$ cat config.mk
export PLATFORM = ihp-sg13g2
export DESIGN_NAME = alarm_timer_sequencer
export DESIGN_NICKNAME = d
export VERILOG_FILES = /design/src/rtl/alarm_pkg.sv /design/src/rtl/alarm_timer_sequencer_tick_divider.sv /design/src/rtl/alarm_timer_sequencer.sv
export SDC_FILE = /design/constraint.sdc
export NUM_CORES = 1
export LEC_CHECK = 0
export BUFFER_PORTS_ARGS = -buffer_cell sg13g2_buf_2
export CORE_UTILIZATION = 45
export CTS_CLUSTER_DIAMETER = 100
export DETAILED_ROUTE_END_ITERATION = 12
export REMOVE_ABC_BUFFERS = 1
export SYNTH_ARGS = -nofsm -noshare
export SYNTH_HDL_FRONTEND = slang
export SYNTH_SLANG_ARGS = --single-unit
$ cat constraint.sdc
create_clock -name clock -period 1.7 [get_ports clock]
set_clock_uncertainty 0.1 [all_clocks]
set_input_delay 0.085 -clock clock [delete_from_list [all_inputs] [get_ports clock]]
set_output_delay 0.085 -clock clock [all_outputs]
set_load 0.01 [all_outputs]
$ cat src/rtl/alarm_pkg.sv
// Shared definitions for the car-alarm timer: interval encodings,
// timer state encoding and the width of a programmable time value.
package alarm_pkg;

    localparam int TIME_W = 4;

    typedef logic [TIME_W-1:0] time_t;
    typedef logic [1:0]        interval_t;

    localparam interval_t INT_ARM       = 2'd0;
    localparam interval_t INT_DRIVER    = 2'd1;
    localparam interval_t INT_PASSENGER = 2'd2;
    localparam interval_t INT_ALARM     = 2'd3;

    typedef enum logic [1:0] {
        ST_IDLE   = 2'd0,
        ST_COUNT  = 2'd1,
        ST_EXPIRE = 2'd2
    } timer_state_t;

endpackage

$ cat src/rtl/alarm_timer_sequencer_tick_divider.sv
// Free-running one-second prescaler. Counts 0..TICK_DIV-1 and flags the
// last count as the tick; a clear restarts the second from zero.
module tick_divider #(
    parameter int TICK_DIV = 27_000_000
) (
    input  logic clock,
    input  logic reset,
    input  logic clear,
    output logic tick
);

    localparam int                CNT_W = (TICK_DIV > 1) ? $clog2(TICK_DIV) : 1;
    localparam logic [CNT_W-1:0]  LAST  = CNT_W'(TICK_DIV - 1);

    logic [CNT_W-1:0] r_count;

    // Advance the prescaler, wrapping at the last count; clear restarts the second.
    always_ff @(posedge clock) begin
        if (reset || clear) begin
            r_count <= {CNT_W{1'b0}};
        end else if (r_count == LAST) begin
            r_count <= {CNT_W{1'b0}};
        end else begin
            r_count <= r_count + CNT_W'(1);
        end
    end

    // Tick is decoded from the counter register only, so it carries no input path.
    assign tick = (r_count == LAST);

endmodule

$ cat src/rtl/alarm_timer_sequencer.sv
// Countdown sequencer for the car-alarm FSM. Holds the four programmable
// delays, runs the selected interval at one-second resolution and returns
// a one-cycle expired pulse. All outputs come straight from registers.
module alarm_timer_sequencer
    import alarm_pkg::*;
#(
    parameter int TICK_DIV            = 27_000_000,
    parameter int T_ARM_DEFAULT       = 6,
    parameter int T_DRIVER_DEFAULT    = 8,
    parameter int T_PASSENGER_DEFAULT = 15,
    parameter int T_ALARM_DEFAULT     = 10
) (
    input  logic       clock,
    input  logic       reset,
    input  logic       start_timer,
    input  logic [1:0] interval,
    input  logic       reprogram,
    input  logic [1:0] time_param_sel,
    input  logic [3:0] time_value,
    output logic       expired,
    output logic       busy,
    output logic [3:0] remaining,
    output logic       blink
);

    time_t        r_param [4];
    timer_state_t r_state;
    time_t        r_remaining;
    logic         r_expired;
    logic         r_busy;
    logic         r_blink;

    logic         w_tick;
    time_t        w_start_value;

    tick_divider #(
        .TICK_DIV (TICK_DIV)
    ) u_tick_divider (
        .clock (clock),
        .reset (reset),
        .clear (start_timer),
        .tick  (w_tick)
    );

    // The parameter file is read here with the pre-write contents, so a
    // same-edge reprogram of the selected entry does not affect this start.
    assign w_start_value = r_param[interval];

    // Parameter file: defaults on reset, single-entry write on reprogram.
    always_ff @(posedge clock) begin
        if (reset) begin
            r_param[INT_ARM]       <= TIME_W'(T_ARM_DEFAULT);
            r_param[INT_DRIVER]    <= TIME_W'(T_DRIVER_DEFAULT);
            r_param[INT_PASSENGER] <= TIME_W'(T_PASSENGER_DEFAULT);
            r_param[INT_ALARM]     <= TIME_W'(T_ALARM_DEFAULT);
        end else if (reprogram) begin
            r_param[time_param_sel] <= time_value;
        end
    end

    // Countdown FSM; a start always wins over tick or expiry so a restarted
    // interval never lets the old one fire.
    always_ff @(posedge clock) begin
        if (reset) begin
            r_state     <= ST_IDLE;
            r_remaining <= TIME_W'(0);
            r_expired   <= 1'b0;
            r_busy      <= 1'b0;
        end else begin
            r_expired <= 1'b0;
            case (r_state)
                ST_IDLE: begin
                    if (start_timer) begin
                        r_remaining <= w_start_value;
                        r_state     <= ST_COUNT;
                        r_busy      <= 1'b1;
                    end else begin
                        r_state <= ST_IDLE;
                        r_busy  <= 1'b0;
                    end
                end
                ST_COUNT: begin
                    if (start_timer) begin
                        r_remaining <= w_start_value;
                        r_state     <= ST_COUNT;
                        r_busy      <= 1'b1;
                    end else if (r_remaining == TIME_W'(0)) begin
                        r_state   <= ST_EXPIRE;
                        r_expired <= 1'b1;
                        r_busy    <= 1'b0;
                    end else if (w_tick) begin
                        if (r_remaining == TIME_W'(1)) begin
                            r_remaining <= TIME_W'(0);
                            r_state     <= ST_EXPIRE;
                            r_expired   <= 1'b1;
                            r_busy      <= 1'b0;
                        end else begin
                            r_remaining <= r_remaining - TIME_W'(1);
                        end
                    end else begin
                        r_state <= ST_COUNT;
                    end
                end
                ST_EXPIRE: begin
                    if (start_timer) begin
                        r_remaining <= w_start_value;
                        r_state     <= ST_COUNT;
                        r_busy      <= 1'b1;
                    end else begin
                        r_state <= ST_IDLE;
                        r_busy  <= 1'b0;
                    end
                end
                default: begin
                    r_state     <= ST_IDLE;
                    r_remaining <= TIME_W'(0);
                    r_busy      <= 1'b0;
                end
            endcase
        end
    end

    // Status LED blink: toggles on every one-second tick in any state.
    always_ff @(posedge clock) begin
        if (reset) begin
            r_blink <= 1'b0;
        end else if (w_tick) begin
            r_blink <= ~r_blink;
        end else begin
            r_blink <= r_blink;
        end
    end

    assign expired   = r_expired;
    assign busy      = r_busy;
    assign remaining = r_remaining;
    assign blink     = r_blink;

endmodule

### Yosys cells after proc, flatten, opt, wreduce, memory -nomap -nowiden

Memory sizes are Yosys's and may differ from the RTL's.
Index checks and enable logic that the tools add are counted.

* bits in registers: 34
* bits in writable memories: 16
* bits of input ports: 12
* output and inout bits: 7
* logic and storage cells: 59
* memories: 1

* add/subtract/negate cells: 2
* equal/unequal tests: 10
* mux-type cells: 29
* bitwise gates (word level): 2
* reduce and logical (&&, ||, !) cells: 9

Memories
* r_param: depth 4, bits a word 4, rd ports 1, clocked after memory_dff 0, wr ports 4, RTL line alarm_timer_sequencer.sv:26 `time_t r_param [4];`

Operator list (number)
* $add A25 B1 Y25 const B: 1
* $eq A25 B25 Y1 const B: 1
* $mux W4: 6
* $mux W1: 15
* $mux W2: 5
* $pmux W4 S2: 1
* $ne A5 B5 Y1 const B: 1
* $eq A4 B1 Y1 const B: 1
* $logic_not A4 Y1: 1
* $ne A4 B3 Y1 const B: 1
* $ne A4 B4 Y1 const B: 1
* $pmux W2 S2: 1
* $reduce_or A2 Y1: 2
* $reduce_or A4 Y1: 1
* $sub A4 B1 Y4 const B: 1
* $ne A3 B2 Y1 const B: 1
* $ne A3 B3 Y1 const B: 1
* $reduce_and A3 Y1: 1
* $reduce_or A3 Y1: 1
* $eq A2 B1 Y1 const B: 1
* $eq A2 B2 Y1 const B: 1
* $logic_not A2 Y1: 1
* $ne A2 B1 Y1 const B: 1
* $not A1 Y1: 2
* 3 further kinds: 3

### Longest topological paths before layout

Gate-level depths: netlist of the first run.

* word-level depth: 6
* gate-level depth with buffers: 8
* mapped depth without buffers: 5

### Cells and area by module

A second synthesis of the first run with hierarchy kept.

* cell total of the unflattened synthesis: 272
* area total of the unflattened synthesis: 4940.5 sq um

Modules (own cells, without submodules)
* tick_divider: instances 1, cells each 146, area each 2574.6 sq um, seq. area each 1224.7 sq um
* alarm_timer_sequencer: instances 1, cells each 126, area each 2365.9 sq um, seq. area each 1224.7 sq um

### Worst setup path before layout of the first run

Ideal clock, no wire load.

* path kind: register to register
* start point: register u_tick_divider.r_count[1]
* end point: register r_remaining[0] (netlist: remaining[0])
* setup time: 0.120 ns
* data arrival time: 1.052 ns
* data required time: 1.480 ns
* path slack: 0.428 ns
* cell stages (with the launch flop): 8
* buffers on the path: 2
* path through: dfrbpq_1 > and4_1 > buf_8 > nand4_1 > or3_1 > buf_4 > o21ai_1 > and4_1

* longest elaborated chain between the ends: 3

Ends and longest elaborated chain
* start, declared: RTL line alarm_timer_sequencer_tick_divider.sv:15 `logic [CNT_W-1:0] r_count;`
* start signal, assigned: RTL line alarm_timer_sequencer_tick_divider.sv:20 `r_count <= {CNT_W{1'b0}};`
* start signal, assigned: RTL line alarm_timer_sequencer_tick_divider.sv:22 `r_count <= {CNT_W{1'b0}};`
* start signal, assigned: RTL line alarm_timer_sequencer_tick_divider.sv:24 `r_count <= r_count + CNT_W'(1);`
* $eq A25 B25 Y1: RTL line alarm_timer_sequencer_tick_divider.sv:29 `assign tick = (r_count == LAST);`
* $ne A3 B2 Y1 (no line)
* $reduce_and A3 Y1 (no line)
* end signal, assigned: RTL line alarm_timer_sequencer.sv:74 `r_remaining <= w_start_value;`
* end signal, assigned: RTL line alarm_timer_sequencer.sv:84 `r_remaining <= w_start_value;`
* end signal, assigned: RTL line alarm_timer_sequencer.sv:98 `r_remaining <= r_remaining - TIME_W'(1);`
* end, declared: RTL line alarm_timer_sequencer.sv:28 `time_t r_remaining;`

Every way passes these cells.
A chain may end at the register's enable or synchronous reset.

### Worst setup path in the final report of the first run

* start point: register u_tick_divider.r_count[0]
* end point: register u_tick_divider.r_count[23]

* longest elaborated chain between the ends: 2

Ends and longest elaborated chain
* branches (longest 2 deep; another with $add A25 B1 Y25)

Several ways; the timed one is not identified.

==> impl_metrics.csv, run 1 <==
group,metric,value,unit
timing,fin_crit_sh,89.0,%
floorplan,die_w,137,um
detailed_routing,drt_iter0_drc,175,
logic_synthesis,synth-seq-area-share,51.9,%
logic_synthesis,ys_seq_elements,50,
cells_and_area,regArea,2450,um^2
timing,fmax,0.661,GHz
placed_design,post-place-ws,0.193,ns
detailed_routing,dr.pass1.iters,4,
setup_path,setup.worst_path.end_class,"register",
cells_and_area,nFillCells,563,
floorplan,die_h,137,um
timing,rsz0062_at_grt,"no",
clock_network,clkLatencyLatePin,0.24,ns
cells_and_area,syn2layout_area_growth,14.2,%
power,p_per_area,412,nW/um^2
logic_synthesis,synthSimpleGateAreaFrac,22.9,%
setup_path,cp.arrival,1.54,ns
clock_network,numCtsBuffers,9,
timing,worstMarginPinSlew,0.432,ns
cells_and_area,mostFrequentLayoutCells,"dfrbpq_1 (50), tiehi (50), nor2_1 (32)",
cells_and_area,multi_input_area,2070,um^2
cells_and_area,diodes,0,
global_route,grt_max_degree,9,
clock_network,clk_pin_slew,0.05,ns
global_route,grt_usage,5.26,%
setup_path,worstSetupPathType,"register to register",
logic_synthesis,synth_area_leaders,"dfrbpq_1 (52%), mux2_1 (6.1%), xnor2_1 (5.2%), nor2_1 (4.9%), mux4_1 (3.2%)",
status,outcome,"finished clean",
power,pwr-share-clk,21.1,%
timing,worst_slack,0.186,ns
timing,drv_slew,0,
power,ir_drop,3840,uV
placed_design,place.gp.congestion,0.454,
timing,setup_viol,0,
power,p_total,2.22,mW
logic_synthesis,synth_cell_types,32,
floorplan,ioPinCount,19,
flow_run,cap_violations,0,
detailed_routing,avgViaCountPerCell,5.37,
timing,timing.hold.ws,0.0258,ns
timing,drv_fanout,0,
power,p_leak,307,nW
global_route,grt_pass1_wl,11.3,mm
timing,finalHoldViolCount,0,
logic_synthesis,synth-compound-area-share,3.19,%
floorplan,core_area,10000,um^2
power,combPwrFrac,6.6,%
logic_synthesis,yosysTopAreaCell,"dfrbpq_1",
cells_and_area,nNetsFinal,343,
clock_network,cts.sinks,50,
clock_network,clockRootBuffer,"buf_4",
detailed_routing,post-route-drc-count,0,
power,p_sw,0.351,mW
setup_path,rr_worst_depth,6,
power,internal_power,1.87,mW
logic_synthesis,synth_cells,251,
logic_synthesis,synth_xor_area_share,8.30,%
global_route,overflow,0,
global_route,antenna_found_initial,0,
cells_and_area,final_core_util,53.9,%
power,switching_share,15.8,%
setup_path,crit_path_start_kind,"register",
placed_design,port_buffers,18,
placed_design,dp_hpwl,5.08,mm
logic_synthesis,synth_ff_type,"dfrbpq_1",
setup_path,required,1.73,ns
timing,finalSetupTns,0,ns
power,seq_power_share,72.4,%
detailed_routing,wl_per_cell,20.5,um
clock_network,cts_setup_buffers,0,
worst_hold_path,min_path_type,"input port to register",
logic_synthesis,synth_mux_area_share,9.38,%
setup_path,slowest_stage,"nand4_1",
floorplan,initial_core_util,47.2,%
setup_path,cp_max_fo,7,
floorplan,die_area,18900,um^2
clock_network,cts_tree,"built",
detailed_routing,postRouteAntennaNets,0,
global_route,first_global_vias,1909,
detailed_routing,vias,1798,
setup_path,cp_cell_sequence,"and4_1 -> nand4_1 -> buf_2 -> nor4_1 -> xnor2_1 -> nor2_1",
clock_network,clock_path_buffers,2,
timing,slew_headroom,82.8,%
floorplan,rows,26,
setup_path,critPathMaxStageDelay,0.28,ns
worst_hold_path,holdPathStages,3,
clock_network,htree_levels,3,
logic_synthesis,ys_warn_count,1,
logic_synthesis,syn_area_per_cell,18.8,um^2
cells_and_area,drive_gt1_share,9.55,%
detailed_routing,wl,6.87,mm
logic_synthesis,yosysTopAreaCellShare,51.9,%
floorplan,tapCellCount,0,
timing,period_needed,1.51,ns
logic_synthesis,synth_comb_area_leader,"simple AND/OR/NAND/NOR gates",
logic_synthesis,synthesis.area,4720,um^2
-- metrics by stage --
step / instance area, um^2 / std cells
after CTS: 5390 / 335
after global routing: 5390 / 335
after global placement: 5160 / 316
after detailed placement: 5160 / 316
final: 5390 / 335
after floorplan: 4920 / 287
-- registers in the layout (all words and copies together), names as in the netlist --
signal,count
r_state,2
blink,1
u_tick_divider.r_count,25
expired,1
remaining,4
r_param,16
busy,1
-- Yosys cell counts (all sizes together) (8+ instances only) --
cell    number
nor2        32
nand3        8
mux2        16
xnor2       17
dfrbpq      50
nand2       16
nand4        9
nor2b       10
or2         10
xor2        10
buf         13
nor3         9
-- path summary, 6_finish.rpt --
path | from | end | slack, ns
setup / recovery | u_tick_divider.r_count[0] | u_tick_divider.r_count[23] | 0.19
hold / removal | time_value[2] | r_param[2][2] | 0.03
setup reg to reg | u_tick_divider.r_count[0] | u_tick_divider.r_count[23] | 0.19
hold reg to reg | r_param[0][0] | r_param[0][0] | 0.21
-- cell type report --
type	instances	share of cell area [%]
clock buffer	9	2.42
inverter	7	0.707
tie	50	6.73
sequential	50	45.4
multi-input combinational	180	38.3
timing repair buffer	33	5.76
clock inverter	6	0.606
-- layer usage --
metal | vias up | track usage [%] | wire [um]
Metal5 | - | 0 | 0
Metal4 | 0 | 0 | 39
Metal3 | 13 | 8.01 | 2910
Metal2 | 772 | 13.7 | 3920
Metal1 | 1013 | - | -
-- cells by family after synthesis --
family                 after synthesis
other                                1
AO/OA/AOI/OAI                       14
flip-flops                          50
multiplexers                        20
AND/OR/NAND/NOR                    119
buffers and inverters               20
XOR/XNOR                            27
-- repair_timing --
action / in CTS / in global routing
gates resized for setup: 0 / 0
endpoints found under the hold margin: 5 / 0
hold buffers: 4 / 0
-- critical path: cells and delay by family (launching register included) --
kind / cells / cell delay (ns)
simple gates: 4 / 0.74
flops: 1 / 0.23
xor+xnor: 1 / 0.13
buf+inv: 1 / 0.19
-- power by group through the flow --
stage,clock (mW),sequential [mW],combinational (mW)
after detailed placement,0,1.63,0.139
final,0.468,1.61,0.145
after global placement,0,1.63,0.138
after CTS,0.483,1.61,0.145
after floorplan,0,1.63,0.0861
after global routing,0.525,1.61,0.162
(Power assumes the default switching activity.)
==> run 2: changes to the inputs <==
--- a/config.mk
+++ b/config.mk
@@ -9,6 +9,7 @@
 export CORE_UTILIZATION = 45
 export CTS_CLUSTER_DIAMETER = 100
 export DETAILED_ROUTE_END_ITERATION = 12
+export PLACE_DENSITY_LB_ADDON = 0.05
 export REMOVE_ABC_BUFFERS = 1
 export SYNTH_ARGS = -nofsm -noshare
 export SYNTH_HDL_FRONTEND = slang
==> run 2 against run 1 <==
Effect of this change: hold slack barely moved; flip-flop and latch count did not move; global-route usage fell by 0.14 points; final cell count did not move; register-to-register slack improved by 0.06 ns; critical path type unchanged; wire length fell by 3.8%; power barely moved; fmax rose by 4.0%; setup slack improved by 0.059 ns; count of clock-buffer cells in the layout did not move; largest power group unchanged; critical endpoint is now u_tick_divider.r_count[6].
==> impl_metrics.csv, run 2 (synthesized netlist as in run 1, its figures left out) <==
group,metric,value,unit
global_route,grt_max_degree,9,
clock_network,clockRootBuffer,"buf_4",
detailed_routing,vias,1826,
cells_and_area,nNetsFinal,343,
setup_path,worstSetupPathType,"register to register",
setup_path,required,1.72,ns
setup_path,r2r_end,"u_tick_divider.r_count[6]",
floorplan,core_area,10000,um^2
timing,drv_slew,0,
timing,period_needed,1.45,ns
floorplan,rows,26,
status,outcome,"finished clean",
cells_and_area,diodes,0,
clock_network,cts.sinks,50,
timing,fmax,0.687,GHz
global_route,first_global_vias,1909,
timing,rsz0062_at_grt,"no",
floorplan,die_h,137,um
setup_path,cp.arrival,1.47,ns
placed_design,dpl_cell_area,5170,um^2
cells_and_area,mostFrequentLayoutCells,"dfrbpq_1 (50), tiehi (50), nor2_1 (32)",
placed_design,dp_hpwl,4.95,mm
clock_network,clk_pin_slew,0.05,ns
setup_path,rrSetupSlack,0.25,ns
cells_and_area,drive_gt1_share,9.85,%
timing,finalSetupTns,0,ns
cells_and_area,postLayoutCellArea,5380,um^2
placed_design,place.gp.congestion,0.456,
floorplan,initial_core_util,47.2,%
setup_path,crit_path_start_kind,"register",
clock_network,cts_setup_buffers,0,
detailed_routing,drt_iter0_drc,111,
detailed_routing,postRouteAntennaNets,0,
floorplan,die_w,137,um
clock_network,clkLatencyLatePin,0.23,ns
setup_path,rr_startpoint,"u_tick_divider.r_count[0]",
floorplan,tapCellCount,0,
timing,worstMarginPinSlew,0.442,ns
timing,finalHoldViolCount,0,
timing,fin_crit_sh,85.6,%
clock_network,clock_path_buffers,2,
cells_and_area,syn2layout_area_growth,14.0,%
cells_and_area,top_register,"u_tick_divider.r_count",
global_route,overflow,0,
power,ir_drop,5070,uV
timing,setup_viol,0,
cells_and_area,largest_reg_flops,25,
detailed_routing,avgViaCountPerCell,5.45,
placed_design,port_buffers,18,
detailed_routing,dr.pass1.iters,4,
timing,drv_fanout,0,
global_route,antenna_found_initial,0,
clock_network,cts_tree,"built",
global_route,grt_pass1_wl,10.9,mm
flow_run,cap_violations,0,
setup_path,setup.worst_path.end_class,"register",
setup_path,crit_end,"u_tick_divider.r_count[6]",
cells_and_area,nFillCells,562,
worst_hold_path,min_path_type,"input port to register",
setup_path,cp_max_fo,8,
global_route,grt_usage,5.11,%
floorplan,ioPinCount,19,
detailed_routing,wl,6.61,mm
setup_path,cp-startpoint,"u_tick_divider.r_count[0]",
power,p_per_area,412,nW/um^2
detailed_routing,wl_per_cell,19.7,um
floorplan,die_area,18900,um^2
setup_path,rr_worst_depth,6,
power,p_leak,309,nW
clock_network,htree_levels,3,
clock_network,numCtsBuffers,9,
detailed_routing,post-route-drc-count,0,
timing,slew_headroom,82.4,%
run 2: changes by cell type in the layout (fill, tap and decap cells not counted):
cell / before / now
buf_2: 19 / 20
dlygate4sd3_1: 4 / 3
run 2: per-stage QoR:
| step | cells | util [%] | hold WS [ns] | power (mW) | setup WS (ns) |
|---|---|---|---|---|---|
| global placement | 317 | 51.7 | 0.188 | 1.77 | 0.280 |
| floorplan | 287 | - | 0.0377 | 1.71 | 0.325 |
| detailed placement | 317 | 51.7 | 0.194 | 1.77 | 0.232 |
| global route | 335 | 53.8 | 0.00521 | 2.31 | 0.111 |
| CTS | 335 | 53.8 | 0.0166 | 2.24 | 0.214 |
| finish | 335 | 53.8 | 0.0254 | 2.22 | 0.245 |
run 2: worst min path at each step:
stage / start / end / slack [ns] / cells after the start
floorplan: reset / r_param[0][0] / 0.04 / 1
global placement: time_value[0] / r_param[0][0] / 0.19 / 3
detailed placement: time_value[0] / r_param[0][0] / 0.19 / 3
CTS: time_value[1] / r_param[2][1] / 0.02 / 3
global route: time_value[1] / r_param[2][1] / 0.005 / 3
finish: reset / r_state[0] / 0.03 / 4
run 2: power breakdown:
part | switching [mW] | internal (mW) | total, mW
Combinational | 0.0748 | 0.0709 | 0.146
Clock | 0.261 | 0.206 | 0.467
Sequential | 0.0149 | 1.59 | 1.61
Total | 0.351 | 1.87 | 2.22
run 2: timing repair:
| item | 4_1_cts | 5_1_grt |
|---|---|---|
| hold buffers | 3 | 0 |
| gates resized for setup | 0 | 0 |
| hold endpoints to repair | 4 | 0 |
run 2: critical path: stages, from the launching register on:
cell and delay [ns]:
dfrbpq_1 0.23, and4_1 0.24, nand4_1 0.18, or3_1 0.24, nand2_2 0.12, buf_1 0.17
nor2_1 0.06
run 2: metal layers:
metal | global-route usage [%] | vias to the layer above | share of wire, % | wire length (um)
Metal5 | 0 | - | 0 | 0
Metal2 | 12.4 | 789 | 52 | 3460
Metal4 | 0 | 0 | 1.4 | 91
Metal3 | 8.52 | 22 | 46 | 3060
Metal1 | - | 1015 | - | -
run 2: cell type report:
class / instances / area, um^2 / area share [%]
tie cells: 50 / 363 / 6.74
flip-flops and latches: 50 / 2450 / 45.5
multi-input cells: 180 / 2070 / 38.4
clock buffers: 9 / 131 / 2.43
repair buffers: 33 / 303 / 5.63
inverters: 7 / 38.1 / 0.708
clock inverters: 6 / 32.7 / 0.607
==> run 3: changes to the inputs <==
--- a/config.mk
+++ b/config.mk
@@ -5,7 +5,7 @@
 export SDC_FILE = /design/constraint.sdc
 export NUM_CORES = 1
 export LEC_CHECK = 0
-export BUFFER_PORTS_ARGS = -buffer_cell sg13g2_buf_2
+export BUFFER_PORTS_ARGS = -buffer_cell sg13g2_buf_1
 export CORE_UTILIZATION = 45
 export CTS_CLUSTER_DIAMETER = 100
 export DETAILED_ROUTE_END_ITERATION = 12
==> run 3 against run 2 <==
Effect of this change: setup slack got worse by 0.024 ns; combinational power decreased by 3%; power fell by 0.32%; design area down 0.54%; largest power group unchanged; critical endpoint is now u_tick_divider.r_count[3]; sequential power barely moved.
==> impl_metrics.csv, run 3 (synthesized netlist as in run 1, its figures left out) <==
group,metric,value,unit
timing,worstMarginPinSlew,0.435,ns
cells_and_area,syn2layout_area_growth,13.4,%
setup_path,setup.worst_path.end_class,"register",
global_route,antenna_found_initial,0,
power,p_per_area,413,nW/um^2
cells_and_area,diodes,0,
status,outcome,"finished clean",
placed_design,place.gp.congestion,0.457,
cells_and_area,largest_reg_flops,25,
cells_and_area,drive_gt1_share,3.87,%
floorplan,tapCellCount,0,
detailed_routing,drt_iter0_drc,92,
detailed_routing,vias,1778,
setup_path,cp.arrival,1.49,ns
clock_network,cts_setup_buffers,0,
floorplan,die_h,137,um
timing,finalSetupTns,0,ns
cells_and_area,mostFrequentLayoutCells,"dfrbpq_1 (50), tiehi (50), nor2_1 (32)",
cells_and_area,top_register,"u_tick_divider.r_count",
clock_network,cts.sinks,50,
timing,fin_crit_sh,87.0,%
setup_path,cp_max_fo,8,
detailed_routing,post-route-drc-count,0,
cells_and_area,regArea,2450,um^2
clock_network,cts_tree,"built",
detailed_routing,dr.pass1.iters,4,
timing,setup_viol,0,
placed_design,dp_hpwl,4.99,mm
power,ir_drop,3390,uV
global_route,grt_max_degree,9,
setup_path,required,1.71,ns
clock_network,htree_levels,3,
global_route,first_global_vias,1875,
clock_network,clkLatencyLatePin,0.23,ns
worst_hold_path,min_path_type,"input port to register",
timing,fmax,0.676,GHz
clock_network,numCtsBuffers,9,
cells_and_area,nFillCells,562,
power,p_leak,309,nW
timing,drv_slew,0,
placed_design,port_buffers,18,
timing,slew_headroom,82.6,%
floorplan,die_area,18900,um^2
floorplan,initial_core_util,47.2,%
cells_and_area,multi_input_area,2070,um^2
clock_network,clock_path_buffers,2,
timing,rsz0062_at_grt,"no",
timing,finalHoldViolCount,0,
detailed_routing,wl,6.67,mm
timing,drv_fanout,0,
floorplan,die_w,137,um
global_route,grt_pass1_wl,10.9,mm
flow_run,cap_violations,0,
cells_and_area,nNetsFinal,344,
detailed_routing,avgViaCountPerCell,5.29,
detailed_routing,wl_per_cell,19.9,um
floorplan,ioPinCount,19,
clock_network,clk_pin_slew,0.05,ns
setup_path,worstSetupPathType,"register to register",
floorplan,core_area,10000,um^2
floorplan,rows,26,
global_route,grt_usage,5.07,%
global_route,overflow,0,
setup_path,crit_path_start_kind,"register",
clock_network,clockRootBuffer,"buf_4",
cells_and_area,final_core_util,53.5,%
detailed_routing,postRouteAntennaNets,0,
timing,period_needed,1.48,ns
## run 3: cell count changes in the layout (fill, tap and decap cells not counted), sizes merged
cell,before,now
buf,39,40
## run 3: path summary, 6_finish.rpt
path / startpoint / to / slack, ns / depth (start not counted)
max: u_tick_divider.r_count[1] / u_tick_divider.r_count[3] / 0.22 / 6
min reg2reg: u_tick_divider.r_count[0] / u_tick_divider.r_count[0] / 0.22 / 1
min: start_timer / remaining[3] / 0.02 / 3
max reg2reg: u_tick_divider.r_count[1] / u_tick_divider.r_count[3] / 0.22 / 6
## run 3: area by class of cell
class                           instances  share of cell area, %
Sequential cell                        50                   45.7
Multi-Input combinational cell        180                   38.6
Tie cell                               50                   6.78
Timing Repair Buffer                   34                   5.12
Clock buffer                            9                   2.44
Inverter                                7                  0.712
Clock inverter                          6                  0.610
## run 3: report_power, final
group / internal, mW / switching [mW]
Combinational: 0.0664 / 0.0746
Clock: 0.206 / 0.260
Sequential: 1.59 / 0.0140
## run 3: timing repair
item / in CTS / in global routing
resized for setup: 0 / 0
hold buffers: 3 / 0
endpoints found under the hold margin: 4 / 0
## run 3: through the flow
| step | area [um^2] | worst slack, ns | power (mW) | instances | hold WS, ns |
|---|---|---|---|---|---|
| floorplan | 4920 | 0.325 | 1.71 | 287 | 0.0377 |
| global placement | 5140 | 0.293 | 1.76 | 318 | 0.198 |
| detailed placement | 5140 | 0.222 | 1.76 | 318 | 0.207 |
| CTS | 5350 | 0.198 | 2.24 | 336 | 0.00804 |
| global route | 5350 | 0.102 | 2.30 | 336 | 0.0119 |
| finish | 5350 | 0.221 | 2.21 | 336 | 0.0229 |
## run 3: routing by layer
metal	global-route usage (%)	vias up	routed length, um
Metal4	0	0	39
Metal1	-	1020	-
Metal3	8.49	11	3050
Metal2	12.2	747	3580
Metal5	0	-	0
## run 3: worst max-delay path, cell delays in order (launching register included)
cell      delay [ns]
dfrbpq_1        0.22
and4_1          0.25
nand4_1         0.20
or3_1           0.26
nand2_2         0.09
buf_1           0.18
nor2_1          0.07
